**config.mk**
```make
export PLATFORM = asap7
export DESIGN_NAME = seg7_scan_flat
export DESIGN_NICKNAME = d
export VERILOG_FILES = /design/src/rtl/seg7_scan_if.sv /design/src/rtl/seg7_scan.sv /design/src/flat_wrapper.sv
export SDC_FILE = /design/constraint.sdc
export NUM_CORES = 1
export LEC_CHECK = 0
export ABC_AREA = 1
export BUFFER_PORTS_ARGS = -buffer_cell BUFx2_ASAP7_75t_R
export CAP_MARGIN = 20
export CORE_MARGIN = 2.5
export CORE_UTILIZATION = 46
export CORNER = BC
export CTS_BUF_LIST = BUFx8_ASAP7_75t_R
export CTS_CLUSTER_SIZE = 24
export DETAILED_ROUTE_END_ITERATION = 8
export HOLD_SLACK_MARGIN = 8.0
export PLACE_DENSITY = 0.64
export SYNTH_ARGS = -nofsm -noshare
export SYNTH_HDL_FRONTEND = slang
export SYNTH_SLANG_ARGS = --single-unit
```
**constraint.sdc**
```tcl
# times in ps, capacitances in fF
create_clock -name clk -period 220 [get_ports clk]
set_input_delay 22 -clock clk [delete_from_list [all_inputs] [get_ports clk]]
set_output_delay 22 -clock clk [all_outputs]
set_load 5 [all_outputs]
```
**src/rtl/seg7_scan_if.sv**
```systemverilog
// Upstream word channel for seg7_scan: BCD word, DP position and blanking flag
// under a valid/ready handshake.
interface seg7_scan_if #(
   parameter int DIGITS = 3
);
   logic [4*DIGITS-1:0] bcd;
   logic [3:0]          dp_pos;
   logic                blank_lz;
   logic                bcd_valid;
   logic                bcd_ready;

   modport master (output bcd, dp_pos, blank_lz, bcd_valid, input bcd_ready);
   modport slave  (input bcd, dp_pos, blank_lz, bcd_valid, output bcd_ready);
endinterface

```
**src/rtl/seg7_scan.sv**
```systemverilog
// Multiplexed 7-segment scanner: one pending word, swapped into the display only at frame ends.
// Outputs are registered (1 cycle); bcd_ready drops while a word waits for the next frame boundary.
module seg7_scan #(
   parameter int DIGITS  = 3,
   parameter int CLK_DIV = 50000
) (
   input  logic              clk,
   input  logic              rst_n,
   seg7_scan_if.slave        up,
   output logic [DIGITS-1:0] an,
   output logic [6:0]        seg,
   output logic              dp
);
   localparam int DW = (CLK_DIV > 1) ? $clog2(CLK_DIV) : 1;
   localparam int IW = (DIGITS > 1) ? $clog2(DIGITS) : 1;

   logic [DW-1:0]       div_cnt;
   logic [IW-1:0]       idx;
   logic [4*DIGITS-1:0] pend_bcd, disp_bcd;
   logic [3:0]          pend_dp, disp_dp;
   logic                pend_blz, disp_blz;
   logic                pend_full;

   logic                div_wrap, frame_end, xfer;
   logic [3:0]          digit;
   logic [3:0]          dp_eff;
   logic [DIGITS-1:0]   upper_zero;
   logic                zacc;
   logic                blank;
   logic [6:0]          seg_raw;

   assign div_wrap     = (div_cnt == DW'(CLK_DIV - 1));
   assign frame_end    = div_wrap && (idx == IW'(DIGITS - 1));
   assign up.bcd_ready = ~pend_full;
   assign xfer         = up.bcd_valid && !pend_full;

   always_ff @(posedge clk) begin
      if (!rst_n) begin
         div_cnt   <= '0;
         idx       <= '0;
         pend_full <= 1'b0;
         pend_bcd  <= '0;
         pend_dp   <= '0;
         pend_blz  <= 1'b0;
         disp_bcd  <= '0;
         disp_dp   <= '0;
         disp_blz  <= 1'b0;
      end else begin
         if (div_wrap) begin
            div_cnt <= '0;
            idx     <= (idx == IW'(DIGITS - 1)) ? '0 : idx + IW'(1);
         end else begin
            div_cnt <= div_cnt + DW'(1);
         end
         // Pending full and a transfer are mutually exclusive, so a word
         // accepted on a boundary cycle waits a whole frame.
         if (frame_end && pend_full) begin
            disp_bcd  <= pend_bcd;
            disp_dp   <= pend_dp;
            disp_blz  <= pend_blz;
            pend_full <= 1'b0;
         end else if (xfer) begin
            pend_bcd  <= up.bcd;
            pend_dp   <= up.dp_pos;
            pend_blz  <= up.blank_lz;
            pend_full <= 1'b1;
         end
      end
   end

   always_comb begin
      digit      = disp_bcd[4*idx +: 4];
      dp_eff     = (disp_dp > 4'(DIGITS)) ? 4'd0 : disp_dp;
      upper_zero = '0;
      zacc       = 1'b1;
      // upper_zero[i]: digits i..DIGITS-1 are all zero
      for (int i = DIGITS - 1; i >= 0; i--) begin
         zacc          = zacc && (disp_bcd[4*i +: 4] == 4'd0);
         upper_zero[i] = zacc;
      end
      blank = disp_blz && (idx != '0) && (32'(idx) >= 32'(dp_eff)) && upper_zero[idx];
      case (digit)
         4'd0:    seg_raw = 7'b1000000;
         4'd1:    seg_raw = 7'b1111001;
         4'd2:    seg_raw = 7'b0100100;
         4'd3:    seg_raw = 7'b0110000;
         4'd4:    seg_raw = 7'b0011001;
         4'd5:    seg_raw = 7'b0010010;
         4'd6:    seg_raw = 7'b0000010;
         4'd7:    seg_raw = 7'b1111000;
         4'd8:    seg_raw = 7'b0000000;
         4'd9:    seg_raw = 7'b0010000;
         default: seg_raw = 7'b0111111;
      endcase
   end

   always_ff @(posedge clk) begin
      if (!rst_n) begin
         an  <= '1;
         seg <= 7'b1111111;
         dp  <= 1'b1;
      end else begin
         an  <= ~(DIGITS'(1) << idx);
         seg <= blank ? 7'b1111111 : seg_raw;
         dp  <= ~(32'(disp_dp) == 32'(idx) + 32'd1);
      end
   end
endmodule

```
**src/flat_wrapper.sv**
```systemverilog
// flat-port wrapper written by rule: the top's interface ports become plain ports
module seg7_scan_flat 
#(
   parameter int DIGITS  = 3,
   parameter int CLK_DIV = 50000
)
  (clk, rst_n, an, seg, dp, up_bcd, up_dp_pos, up_blank_lz, up_bcd_valid, up_bcd_ready);
  seg7_scan_if #(.DIGITS(DIGITS)) up_i ();
  input  logic clk;
  input  logic rst_n;
  output logic [DIGITS-1:0] an;
  output logic [6:0] seg;
  output logic dp;
  input wire logic [$bits(up_i.bcd)-1:0] up_bcd;
  input wire logic [$bits(up_i.dp_pos)-1:0] up_dp_pos;
  input wire logic [$bits(up_i.blank_lz)-1:0] up_blank_lz;
  input wire logic [$bits(up_i.bcd_valid)-1:0] up_bcd_valid;
  output wire logic [$bits(up_i.bcd_ready)-1:0] up_bcd_ready;
  assign up_i.bcd = up_bcd;
  assign up_i.dp_pos = up_dp_pos;
  assign up_i.blank_lz = up_blank_lz;
  assign up_i.bcd_valid = up_bcd_valid;
  assign up_bcd_ready = up_i.bcd_ready;
  seg7_scan #(.DIGITS(DIGITS), .CLK_DIV(CLK_DIV)) u_core (.clk(clk), .rst_n(rst_n), .up(up_i), .an(an), .seg(seg), .dp(dp));
endmodule
```
=== Word level (Yosys, flattened, before mapping) ===
Memories as Yosys holds them, arrays and structs flattened. A register that Yosys moved wholly into a read port is not among the register bits.
Cells that the tools add are included.

* Equal/unequal tests: 3
* Reduce and logical (&&, ||, !) cells: 17
* Multipliers: 0
* Add/sub/neg operators: 3
* Shift-type cells: 2
* $lt $le $gt $ge: 3
* Divide/modulo/power cells: 0
* Bitwise operators: 5
* Multiplexer cells: 4

{| class="wikitable"
|+ Operator list
! operator !! count
|-
| $eq A4 B32 Y1 || 1
|-
| $add A16 B1 Y16 const B || 1
|-
| $eq A16 B16 Y1 const B || 1
|-
| $logic_not A4 Y1 || 3
|-
| $shiftx A12 B5 Y4 || 1
|-
| $logic_and A1 B1 Y1 || 8
|-
| $reduce_or A2 Y1 || 3
|-
| $ge A2 B4 Y1 || 1
|-
| $gt A4 B2 Y1 const B || 1
|-
| $mux W4 || 1
|-
| $not A1 Y1 || 4
|-
| $add A2 B1 Y3 const B || 1
|-
| $lt A2 B3 Y1 const B || 1
|-
| $not A3 Y3 || 1
|-
| $shl A1 B2 Y3 const A || 1
|-
| $add A2 B1 Y2 const B || 1
|-
| $bmux W1 S2 || 1
|-
| $eq A2 B2 Y1 const B || 1
|-
| $mux W2 || 1
|-
| $reduce_and A2 Y1 || 1
|-
| $reduce_bool A2 Y1 || 1
|-
| $logic_not A1 Y1 || 1
|-
| $mux W1 || 1
|}

* Logic and storage cells: 49
* Output and inout bits: 12
* Memory bits (writable): 0
* Memories kept: 1
* Register bits: 57
* Bits in read-only memories: 112
* Input port bits: 20
* Bits in latches: 0

{| class="wikitable"
|+ Memories
! name !! depth !! width !! rd ports !! clocked after memory_dff !! wr ports !! RTL line !! RTL
|-
| (no name shown) || 16 || 7 || 1 || 1 || 0 || seg7_scan.sv:82 || <nowiki>case (digit)</nowiki>
|}

=== Depth between registers and ports, before layout ===
Gate-level depths: netlist of run 1.

* Word-level depth: 7
* Mapped depth: 9
* Mapped depth without buffers: 8

=== Worst setup path before layout of run 1 ===
Ideal clock, no wire load.

* Path kind: reg-to-reg
* Start: register u_core.div_cnt[9]
* End: register u_core.div_cnt[13]
* Required time: 204.8 ps
* Clock period less this slack: 184.1 ps
* Library setup time: 15.2 ps
* Arrival time: 168.9 ps
* Path slack: 35.9 ps
* Buffers on the path: 0
* Cell stages (with the launch flop): 8
* Cells stage by stage: DFFHQNx1 NOR2x2 INVx1 NOR2x2 NAND3x1 NOR2x2 NOR2x2 AND3x2

* Word-level cells in the longest chain between the ends: 2
* Elaborated cells between the ends (all ways): 3
* Classes of those cells: add/sub: 1; eq/ne: 1; reduce/logical: 1

{| class="wikitable"
|+ Ends and longest elaborated chain
! what !! RTL line !! RTL
|-
| start, declared || seg7_scan.sv:17 || <nowiki>logic [DW-1:0] div_cnt;</nowiki>
|-
| start signal, assigned || seg7_scan.sv:53 || <nowiki>div_cnt <= div_cnt + DW'(1);</nowiki>
|-
| branches (longest 2 deep; another with $add A16 B1 Y16) || - ||
|}

Parallel ways; which one is timed is not known.
A chain may end at the register's enable or synchronous reset.

=== Final worst setup path of run 1 ===
* Start: register u_core.div_cnt[0]
* End: register u_core.disp_dp[3]

* Word-level cells in the longest chain between the ends: 3

{| class="wikitable"
|+ Ends and longest elaborated chain
! what !! RTL line !! RTL
|-
| $eq A16 B16 Y1 || seg7_scan.sv:32 || <nowiki>assign div_wrap = (div_cnt == DW'(CLK_DIV - 1));</nowiki>
|-
| $logic_and A1 B1 Y1 || seg7_scan.sv:33 || <nowiki>assign frame_end = div_wrap && (idx == IW'(DIGITS - 1));</nowiki>
|-
| $logic_and A1 B1 Y1 || seg7_scan.sv:57 || <nowiki>if (frame_end && pend_full) begin</nowiki>
|-
| end signal, assigned || seg7_scan.sv:59 || <nowiki>disp_dp <= pend_dp;</nowiki>
|-
| end, declared || seg7_scan.sv:20 || <nowiki>logic [3:0] pend_dp, disp_dp;</nowiki>
|}

Every way passes these cells.

==> results of run 1 <==
==> registers in the layout, summed over array words and instances, names as in the netlist, 2 cells and up <==
name	count
u_core.seg	7
u_core.disp_bcd	12
u_core.an	3
u_core.disp_dp	4
u_core.idx	2
u_core.pend_dp	4
u_core.div_cnt	16
u_core.pend_bcd	12
==> cell usage after synthesis, types with 3 or more instances <==
cell,instances,area share
BUFx6f,6,0.018
OAI21x1,30,0.071
AND3x2,8,0.016
AND3x1,7,0.012
OA211x2,17,0.040
OR2x2,3,0.0053
OA21x2,3,0.0062
XOR2x2,3,0.0097
NAND3x1,22,0.071
INVx1,63,0.056
NAND2x2,4,0.012
DFFHQNx1,64,0.38
INVx3,4,0.0059
NOR2x1,36,0.063
AOI21x1,22,0.052
BUFx2,7,0.010
NOR2x2,8,0.024
NAND2x1,56,0.099
AO21x1,7,0.012
==> repair_timing <==
| action | CTS | global route |
|---|---|---|
| endpoints found under the hold margin | 18 | 0 |
| hold buffers | 18 | 0 |
| resized for setup | 0 | 0 |
==> power by group through the flow <==
stage	registers, W	clock network (W)	logic [W]
floorplan	0.000476	0	0.0000525
global placement	0.000476	0	0.0000689
detailed placement	0.000476	0	0.0000690
CTS	0.000463	0.000398	0.0000762
global route	0.000463	0.000411	0.0000800
finish	0.000463	0.000392	0.0000755
==> layer usage <==
layer / wire [um] / vias up / track usage
M1: - / 1339 / -
M2: 365 / 1530 / 0.1032
M3: 326 / 85 / 0.07157
M4: 66 / 9 / 0.02037
M5: 12 / 0 / 0.01337
M6: 0 / 0 / 0
M7: 0 / - / 0
==> logic make-up after synthesis <==
logic type / Yosys count / synth area share
buffers and inverters: 86 / 0.1032
and+or+nand+nor: 151 / 0.3178
DFF: 64 / 0.3762
xor gates and xnor gates: 5 / 0.01617
AOI/OAI and AO/OA: 81 / 0.1867
==> worst max-delay path, stage by stage, from the launching register on <==
cell	delay, ps
DFFHQNx1	48
NOR2x2	17
NAND2x2	20
NOR2x2	15
NAND3x1	29
BUFx24	29
OAI21x1	11
AOI21x1	8
==> area by class of cell <==
| type | instances | area, um2 |
|---|---|---|
| clock inverters | 7 | 0.5832 |
| repair buffers | 63 | 5.205 |
| flip-flops and latches | 64 | 18.66 |
| fillers | 550 | 45.77 |
| clock buffers | 9 | 1.575 |
| well taps | 74 | 2.158 |
| multi-input cells | 237 | 25.82 |
| inverters | 70 | 3.266 |
==> stage by stage <==
| step | hold WS [ps] | util |
|---|---|---|
| after floorplan | 19.54 | - |
| after global placement | 43.43 | 0.5221 |
| after detailed placement | 43.97 | 0.5221 |
| after CTS | 11.72 | 0.5558 |
| after global routing | 10.91 | 0.5558 |
| final | 12.29 | 0.5558 |
==> path summary, 6_finish.rpt <==
path                      start            endpoint  slack [ps]  cells past startpoint
max           u_core.div_cnt[0]   u_core.disp_dp[3]          21                      7
min                   up_bcd[2]  u_core.pend_bcd[2]          12                      3
max reg2reg   u_core.div_cnt[0]   u_core.disp_dp[3]          21                      7
min reg2reg  u_core.disp_bcd[2]  u_core.disp_bcd[2]          44                      3
==> results.toml, run 1 <==
[clocking]
cts-root-buf = "BUFx8"
clock_latency_ps = 41
cts_setup_buffers = 0
htreeDepth = 3
clk_pin_slew_ps = 14
clkSinkCount = 64
cts_buffers = 9
cts_buffer_depth = 2
cts_tree = "done"

[floorplanning]
die_height_um = 15.38
io_pins = 32
coreArea_um2 = 103.0
dieArea_um2 = 236.7
start_util = 0.4814
row_count = 37
die_w_um = 15.38

[power_and_ir_drop]
pwr-share-seq = 0.497
power.total_w = 0.0009305
ir_worst_vdd_mv = 6.173
swShare = 0.2559
p_int_w = 0.0006923
leakage_nw = 36.37
comb_power_share = 0.081
power.switching_w = 0.0002381
powerDensity_mw_per_mm2 = 16250
clkPwrFrac = 0.422

[yosys]
synth_cell_type_count = 31
syn_inst = 387
yosys_warnings = 1
syn_nets = 407
synth-main-ff-cell = "DFFHQNx1"
yosysSeqAreaShare = 0.3762
ys_ff_latch = 64
synthArstFlopShare = 0
syn_avg_cell_area_um2 = 0.1282
synth_area_um2 = 49.60

[worst_setup_path]
required_ps = 247
cp_data_arrival_time_ps = 226
worst-setup-path-type = "register to register"
cp_max_fo = 19
end_kind = "register"
startpoint_type = "register"

[finish]
instances_no_fill = 524
drive_gt1_frac = 0.3022
mostFrequentLayoutCells = "INVx1 (64), DFFHQNx1 (64), NAND2x1 (56), BUFx2 (49), NOR2x1 (36)"
n_antenna_cell = 0
area_delta_synth_final_pct = 15.46
nets = 465
finish.instance_area_um2 = 57.27

[sta]
finalClockSkew_ps = 2.797
final-setup-viol-count = 0
fin_tns_setup_ps = 0
fin_crit_sh = 0.9050
max_freq_ghz = 5.023
worst_pin_slew_ps = 76.69
finalCriticalPeriod_ps = 199.1
slew-limit-headroom = 0.7603
rsz0062_at_grt = "false"
fin_ws_ps = 20.91
maxSlewViolCount = 0
final-hold-violation-count = 0

[global_route]
grt_max_degree = 24
track_usage = 0.04241
grt_overflow_total = 0
grt_pass1_wl_mm = 1.325
grt_pass1_vias = 2892

[routing]
drtIter0Drc = 52
viasPerCell = 5.655
remaining_drc_errors = 0
routed-via-count = 2963
wire_per_inst_um = 1.469
routed_wl_um = 770
drt_pass1_iterations = 3
ant_nets = 0

[placed_design]
place.port_buffers = 31
place_ws_ps = 25.47
place_inst = 490
gp_congestion = 0.5456
placed_area_um2 = 53.80
dpl.hpwl_um = 597

[job]
maxCapViolCount = 0

[run_status]
status = "complete, no violations"

[min_path]
hp-class = "input port to register"
(Power assumes the default switching activity.)
==> run 2: changes to the inputs <==
Settings changed: ABC_AREA 1 to default, CAP_MARGIN 20 to default.
==> results.toml, run 2 <==
[run_status]
status = "complete, no violations"

[clocking]
cts_tree = "done"
cts_buffer_depth = 2
clk_pin_slew_ps = 12
cts-root-buf = "BUFx8"
cts_buffers = 9
ctsResizeCount = 0
htreeDepth = 3
clkSinkCount = 64
clock_latency_ps = 40

[yosys]
syn_avg_cell_area_um2 = 0.1350
synth-main-ff-cell = "DFFHQNx1"
synthArstFlopShare = 0
synth_top_area_frac = 0.4360
syn_nets = 337
ys_ff_latch = 64
yosysMostFrequentCell = "DFFHQNx1"
synth_cell_type_count = 32
syn_inst = 317
yosys_warnings = 1
synth_area_um2 = 42.81
synth_area_leaders = "DFFHQNx1 (44%), OA211x2 (10%), NAND2x1 (10%)"
synth_top_cell_by_area = "DFFHQNx1"
synthTopCellsByCount = "DFFHQNx1 (64), NAND2x1 (49), INVx1 (41), OA211x2 (38), AND3x1 (18)"
yosysSeqAreaShare = 0.4360

[placed_design]
place_inst = 412
placed_area_um2 = 46.86
dpl.hpwl_um = 512.5
gp_congestion = 0.5483
place.port_buffers = 31

[power_and_ir_drop]
swShare = 0.2400
ir_worst_vdd_mv = 5.150
powerDensity_mw_per_mm2 = 18090
pwr-share-seq = 0.508
power.switching_w = 0.0002184
clkPwrFrac = 0.411
leakage_nw = 32.43
comb_power_share = 0.081
p_int_w = 0.0006917

[finish]
drive_gt1_frac = 0.3826
nets = 394
n_antenna_cell = 0
largest_register = "u_core.div_cnt"
largest_register_ffs = 16
mostFrequentLayoutCells = "DFFHQNx1 (64), BUFx2 (50), NAND2x1 (49), INVx1 (43), OA211x2 (38)"
finish.instance_area_um2 = 50.30
final_util = 0.5733
area_delta_synth_final_pct = 17.51
instances_no_fill = 447
largestRegisters = "u_core.div_cnt x16, u_core.disp_bcd x12, u_core.pend_bcd x12"
layout_commonest_cell = "DFFHQNx1"

[routing]
drtIter0Drc = 112
viasPerCell = 6.213
remaining_drc_errors = 0
routed-via-count = 2777
drt_pass1_iterations = 4
ant_nets = 0
routed_wl_um = 708
wire_per_inst_um = 1.584

[floorplanning]
start_util = 0.4879
row_count = 34
die_w_um = 14.65
dieArea_um2 = 214.5
die_height_um = 14.65
coreArea_um2 = 87.74
io_pins = 32

[sta]
maxSlewViolCount = 0
max_freq_ghz = 5.030
finalClockSkew_ps = 2.186
slew-limit-headroom = 0.8133
final-hold-violation-count = 0
fin_tns_setup_ps = 0
finalCriticalPeriod_ps = 198.8
worst_pin_slew_ps = 59.76
hold-worst-slack_ps = 13.57
fin_crit_sh = 0.9037
final-setup-viol-count = 0
rsz0062_at_grt = "false"

[worst_setup_path]
required_ps = 252
startpoint_type = "register"
end_kind = "register"
cp_max_fo = 7
cp_data_arrival_time_ps = 231
worst-setup-path-type = "register to register"
r2r_slack_ps = 21

[global_route]
grt_pass1_vias = 2489
grt_overflow_total = 0
grt_max_degree = 37
track_usage = 0.04090
grt_pass1_wl_mm = 1.157

[job]
maxCapViolCount = 0

[min_path]
hp-class = "input port to register"
## run 2: cell types whose count changed after synthesis, moves of 20 or more
cell / previous run / this run
NOR2x1: 36 / 0
AOI21x1: 22 / 0
OAI21x1: 30 / 10
OA211x2: 17 / 38
INVx1: 63 / 41
NAND3x1: 22 / 0
## run 2: power groups by stage
stage | clock (W) | sequential, W | combinational, W
6_report | 0.000374 | 0.000462 | 0.0000736
5_1_grt | 0.000391 | 0.000463 | 0.0000775
4_1_cts | 0.000378 | 0.000463 | 0.0000739
3_5_place_dp | 0 | 0.000475 | 0.0000663
3_3_place_gp | 0 | 0.000475 | 0.0000660
2_1_floorplan | 0 | 0.000477 | 0.0000482
## run 2: worst paths after layout
kind,to,cells after the start,from
max,u_core.div_cnt[10],6,u_core.div_cnt[3]
min reg2reg,u_core.div_cnt[3],2,u_core.div_cnt[3]
min,u_core.pend_bcd[11],3,up_bcd[11]
max reg2reg,u_core.div_cnt[10],6,u_core.div_cnt[3]
## run 2: cell families after synthesis
family                    synth area share
and+or+nand+nor                     0.2405
AOI/OAI and AO/OA                   0.2275
DFF                                 0.4360
buffers and inverters              0.07732
xor gates and xnor gates           0.01873
## run 2: through the flow
stage / setup WS (ps) / total power [W]
floorplan: 2.397 / 0.0005249
global placement: 18.64 / 0.0005415
detailed placement: 15.94 / 0.0005417
CTS: 21.06 / 0.0009151
global route: 15.66 / 0.0009319
finish: 21.20 / 0.0009101
## run 2: area by class of cell
class	count	area [um2]
Fill cell	467	37.44
Clock inverter	7	0.4811
Tap cell	68	1.983
Timing Repair Buffer	63	4.899
Multi-Input combinational cell	194	20.83
Clock buffer	9	1.575
Inverter	42	1.866
Sequential cell	64	18.66
## run 2: critical path, stage by stage, from the launching register on
cell,delay (ps)
DFFHQNx1,40
OR4x2,40
OR5x1,39
BUFx3,20
OR3x1,24
NAND2x1,9
AND3x1,18
## run 2: what timing repair did
action,4_1_cts,5_1_grt
hold buffers,19,0
hold endpoints to repair,25,0
setup buffers,0,0
## run 2: routing by layer
layer | track usage | up-vias | wire [um]
M3 | 0.06745 | 98 | 297
M1 | - | 1209 | -
M4 | 0.01993 | 23 | 66
M7 | 0 | - | 0
M2 | 0.09850 | 1447 | 319
M6 | 0 | 0 | 0
M5 | 0.01597 | 0 | 24
==> run 3: changes to the inputs <==
Settings changed: CORE_MARGIN 2.5 to 2.
Clock period 220 ps to 197 ps, I/O delays scaled along.
==> results.toml, run 3 (synthesis gave the netlist of run 2 again) <==
[finish]
multiInputGateArea_um2 = 20.83
nets = 408
drive_gt1_frac = 0.4020
largestRegisters = "u_core.div_cnt x16, u_core.disp_bcd x12, u_core.pend_bcd x12"
regArea_um2 = 18.66
final_util = 0.5721
n_antenna_cell = 0
largest_register = "u_core.div_cnt"
largest_register_ffs = 16
layout_commonest_cell = "DFFHQNx1"
area_delta_synth_final_pct = 20.71
mostFrequentLayoutCells = "DFFHQNx1 (64), BUFx2 (50), NAND2x1 (49), INVx1 (44), OA211x2 (38)"
n_fill_cell = 475
instances_no_fill = 463

[worst_setup_path]
startpoint_type = "register"
cp_max_fo = 5
slowest_stage = "OR5x1"
cp_data_arrival_time_ps = 222
slowest_delay_ps = 38
required_ps = 228
end_kind = "register"
worst-setup-path-type = "register to register"
cp_cell_sequence = "OR4x2 -> OR5x1 -> BUFx3 -> OR3x1 -> NAND2x1 -> AND3x1"

[sta]
fin_tns_setup_ps = 0
final-setup-viol-count = 0
max_freq_ghz = 5.245
final-hold-violation-count = 0
maxSlewViolCount = 0
rsz0062_at_grt = "false"
slew-limit-headroom = 0.7907
finalCriticalPeriod_ps = 190.7
fin_ws_ps = 6.345
finalClockSkew_ps = 2.660
worst_pin_slew_ps = 66.97
fin_crit_sh = 0.9678

[clocking]
cts_buffer_depth = 2
clock_latency_ps = 40
clk_pin_slew_ps = 12
cts_setup_buffers = 0
cts_tree = "done"
clkSinkCount = 64
cts_buffers = 9
cts-root-buf = "BUFx8"
htreeDepth = 3

[placed_design]
dpl.hpwl_um = 505.8
place.port_buffers = 31
gp_congestion = 0.5527
place_inst = 428
place_ws_ps = 2.592

[job]
maxCapViolCount = 0

[global_route]
grt_pass1_wl_mm = 1.209
track_usage = 0.04928
grt_overflow_total = 0
grt_pass1_vias = 2630
grt_max_degree = 41

[run_status]
status = "complete, no violations"

[routing]
remaining_drc_errors = 0
routed-via-count = 2851
wire_per_inst_um = 1.536
drt_pass1_iterations = 4
ant_nets = 0
viasPerCell = 6.158
routed_wl_um = 711
drtIter0Drc = 87

[power_and_ir_drop]
ir_worst_vdd_mv = 5.781
leakage_nw = 34.56
powerDensity_mw_per_mm2 = 19830

[floorplanning]
io_pins = 32
start_util = 0.4739
dieArea_um2 = 186.2
row_count = 35
die_w_um = 13.65
die_height_um = 13.65
coreArea_um2 = 90.32

[min_path]
hp-class = "input port to register"
-- run 3: cell count changes in the layout (fill, tap and decap cells not counted) --
cell    previous run  this run
BUFx3             11        24
INVx3              3         1
BUFx6f             2         3
BUFx8              9        10
INVx1             43        44
INVx2              1         2
INVx5              1         0
-- run 3: stage by stage --
| step | power [W] | cell area, um2 | hold WS, ps |
|---|---|---|---|
| after floorplan | 0.0005863 | 42.95 | 30.41 |
| after global placement | 0.0006052 | 48.20 | 39.85 |
| after detailed placement | 0.0006054 | 48.20 | 40.15 |
| after CTS | 0.001028 | 51.67 | 8.707 |
| after global routing | 0.001050 | 51.67 | 8.463 |
| final | 0.001025 | 51.67 | 9.581 |
-- run 3: final cells by class --
cell class / count / area share
clock buffers: 10 / 0.03386
clock inverters: 6 / 0.006490
inverters: 42 / 0.03612
multi-input cells: 194 / 0.4032
flip-flops and latches: 64 / 0.3612
well taps: 70 / 0.03950
repair buffers: 77 / 0.1196
-- run 3: power by group --
| group | leakage [nW] | switching, W | internal (W) | total, W |
|---|---|---|---|---|
| Sequential | 10.2 | 0.00000980 | 0.000507 | 0.000517 |
| Clock | 1.70 | 0.000187 | 0.000238 | 0.000425 |
| Combinational | 22.6 | 0.0000382 | 0.0000444 | 0.0000826 |
-- run 3: repair_timing --
item	CTS	global route
hold endpoints to repair	21	0
resized for setup	0	0
hold buffers	19	0
-- run 3: worst max-delay path, delay by kind of cell, from the launching register on --
kind	cells	cell delay (ps)
AND/OR/NAND/NOR	5	122
flip-flops	1	37
buffers and inverters	1	22
-- run 3: worst paths after layout --
check | depth (start not counted) | end | slack [ps] | startpoint
worst min-delay path | 3 | u_core.div_cnt[5] | 10 | rst_n
worst max-delay path | 6 | u_core.div_cnt[10] | 6 | u_core.div_cnt[0]
worst max register to register | 6 | u_core.div_cnt[10] | 6 | u_core.div_cnt[0]
worst min register to register | 2 | u_core.div_cnt[3] | 46 | u_core.div_cnt[3]
-- run 3: metal layers --
| layer | global-route usage | vias up | wire (um) |
|---|---|---|---|
| M1 | - | 1237 | - |
| M2 | 0.1177 | 1490 | 329 |
| M3 | 0.08269 | 107 | 299 |
| M4 | 0.02273 | 17 | 60 |
| M5 | 0.02018 | 0 | 21 |
| M6 | 0 | 0 | 0 |
| M7 | 0 | - | 0 |
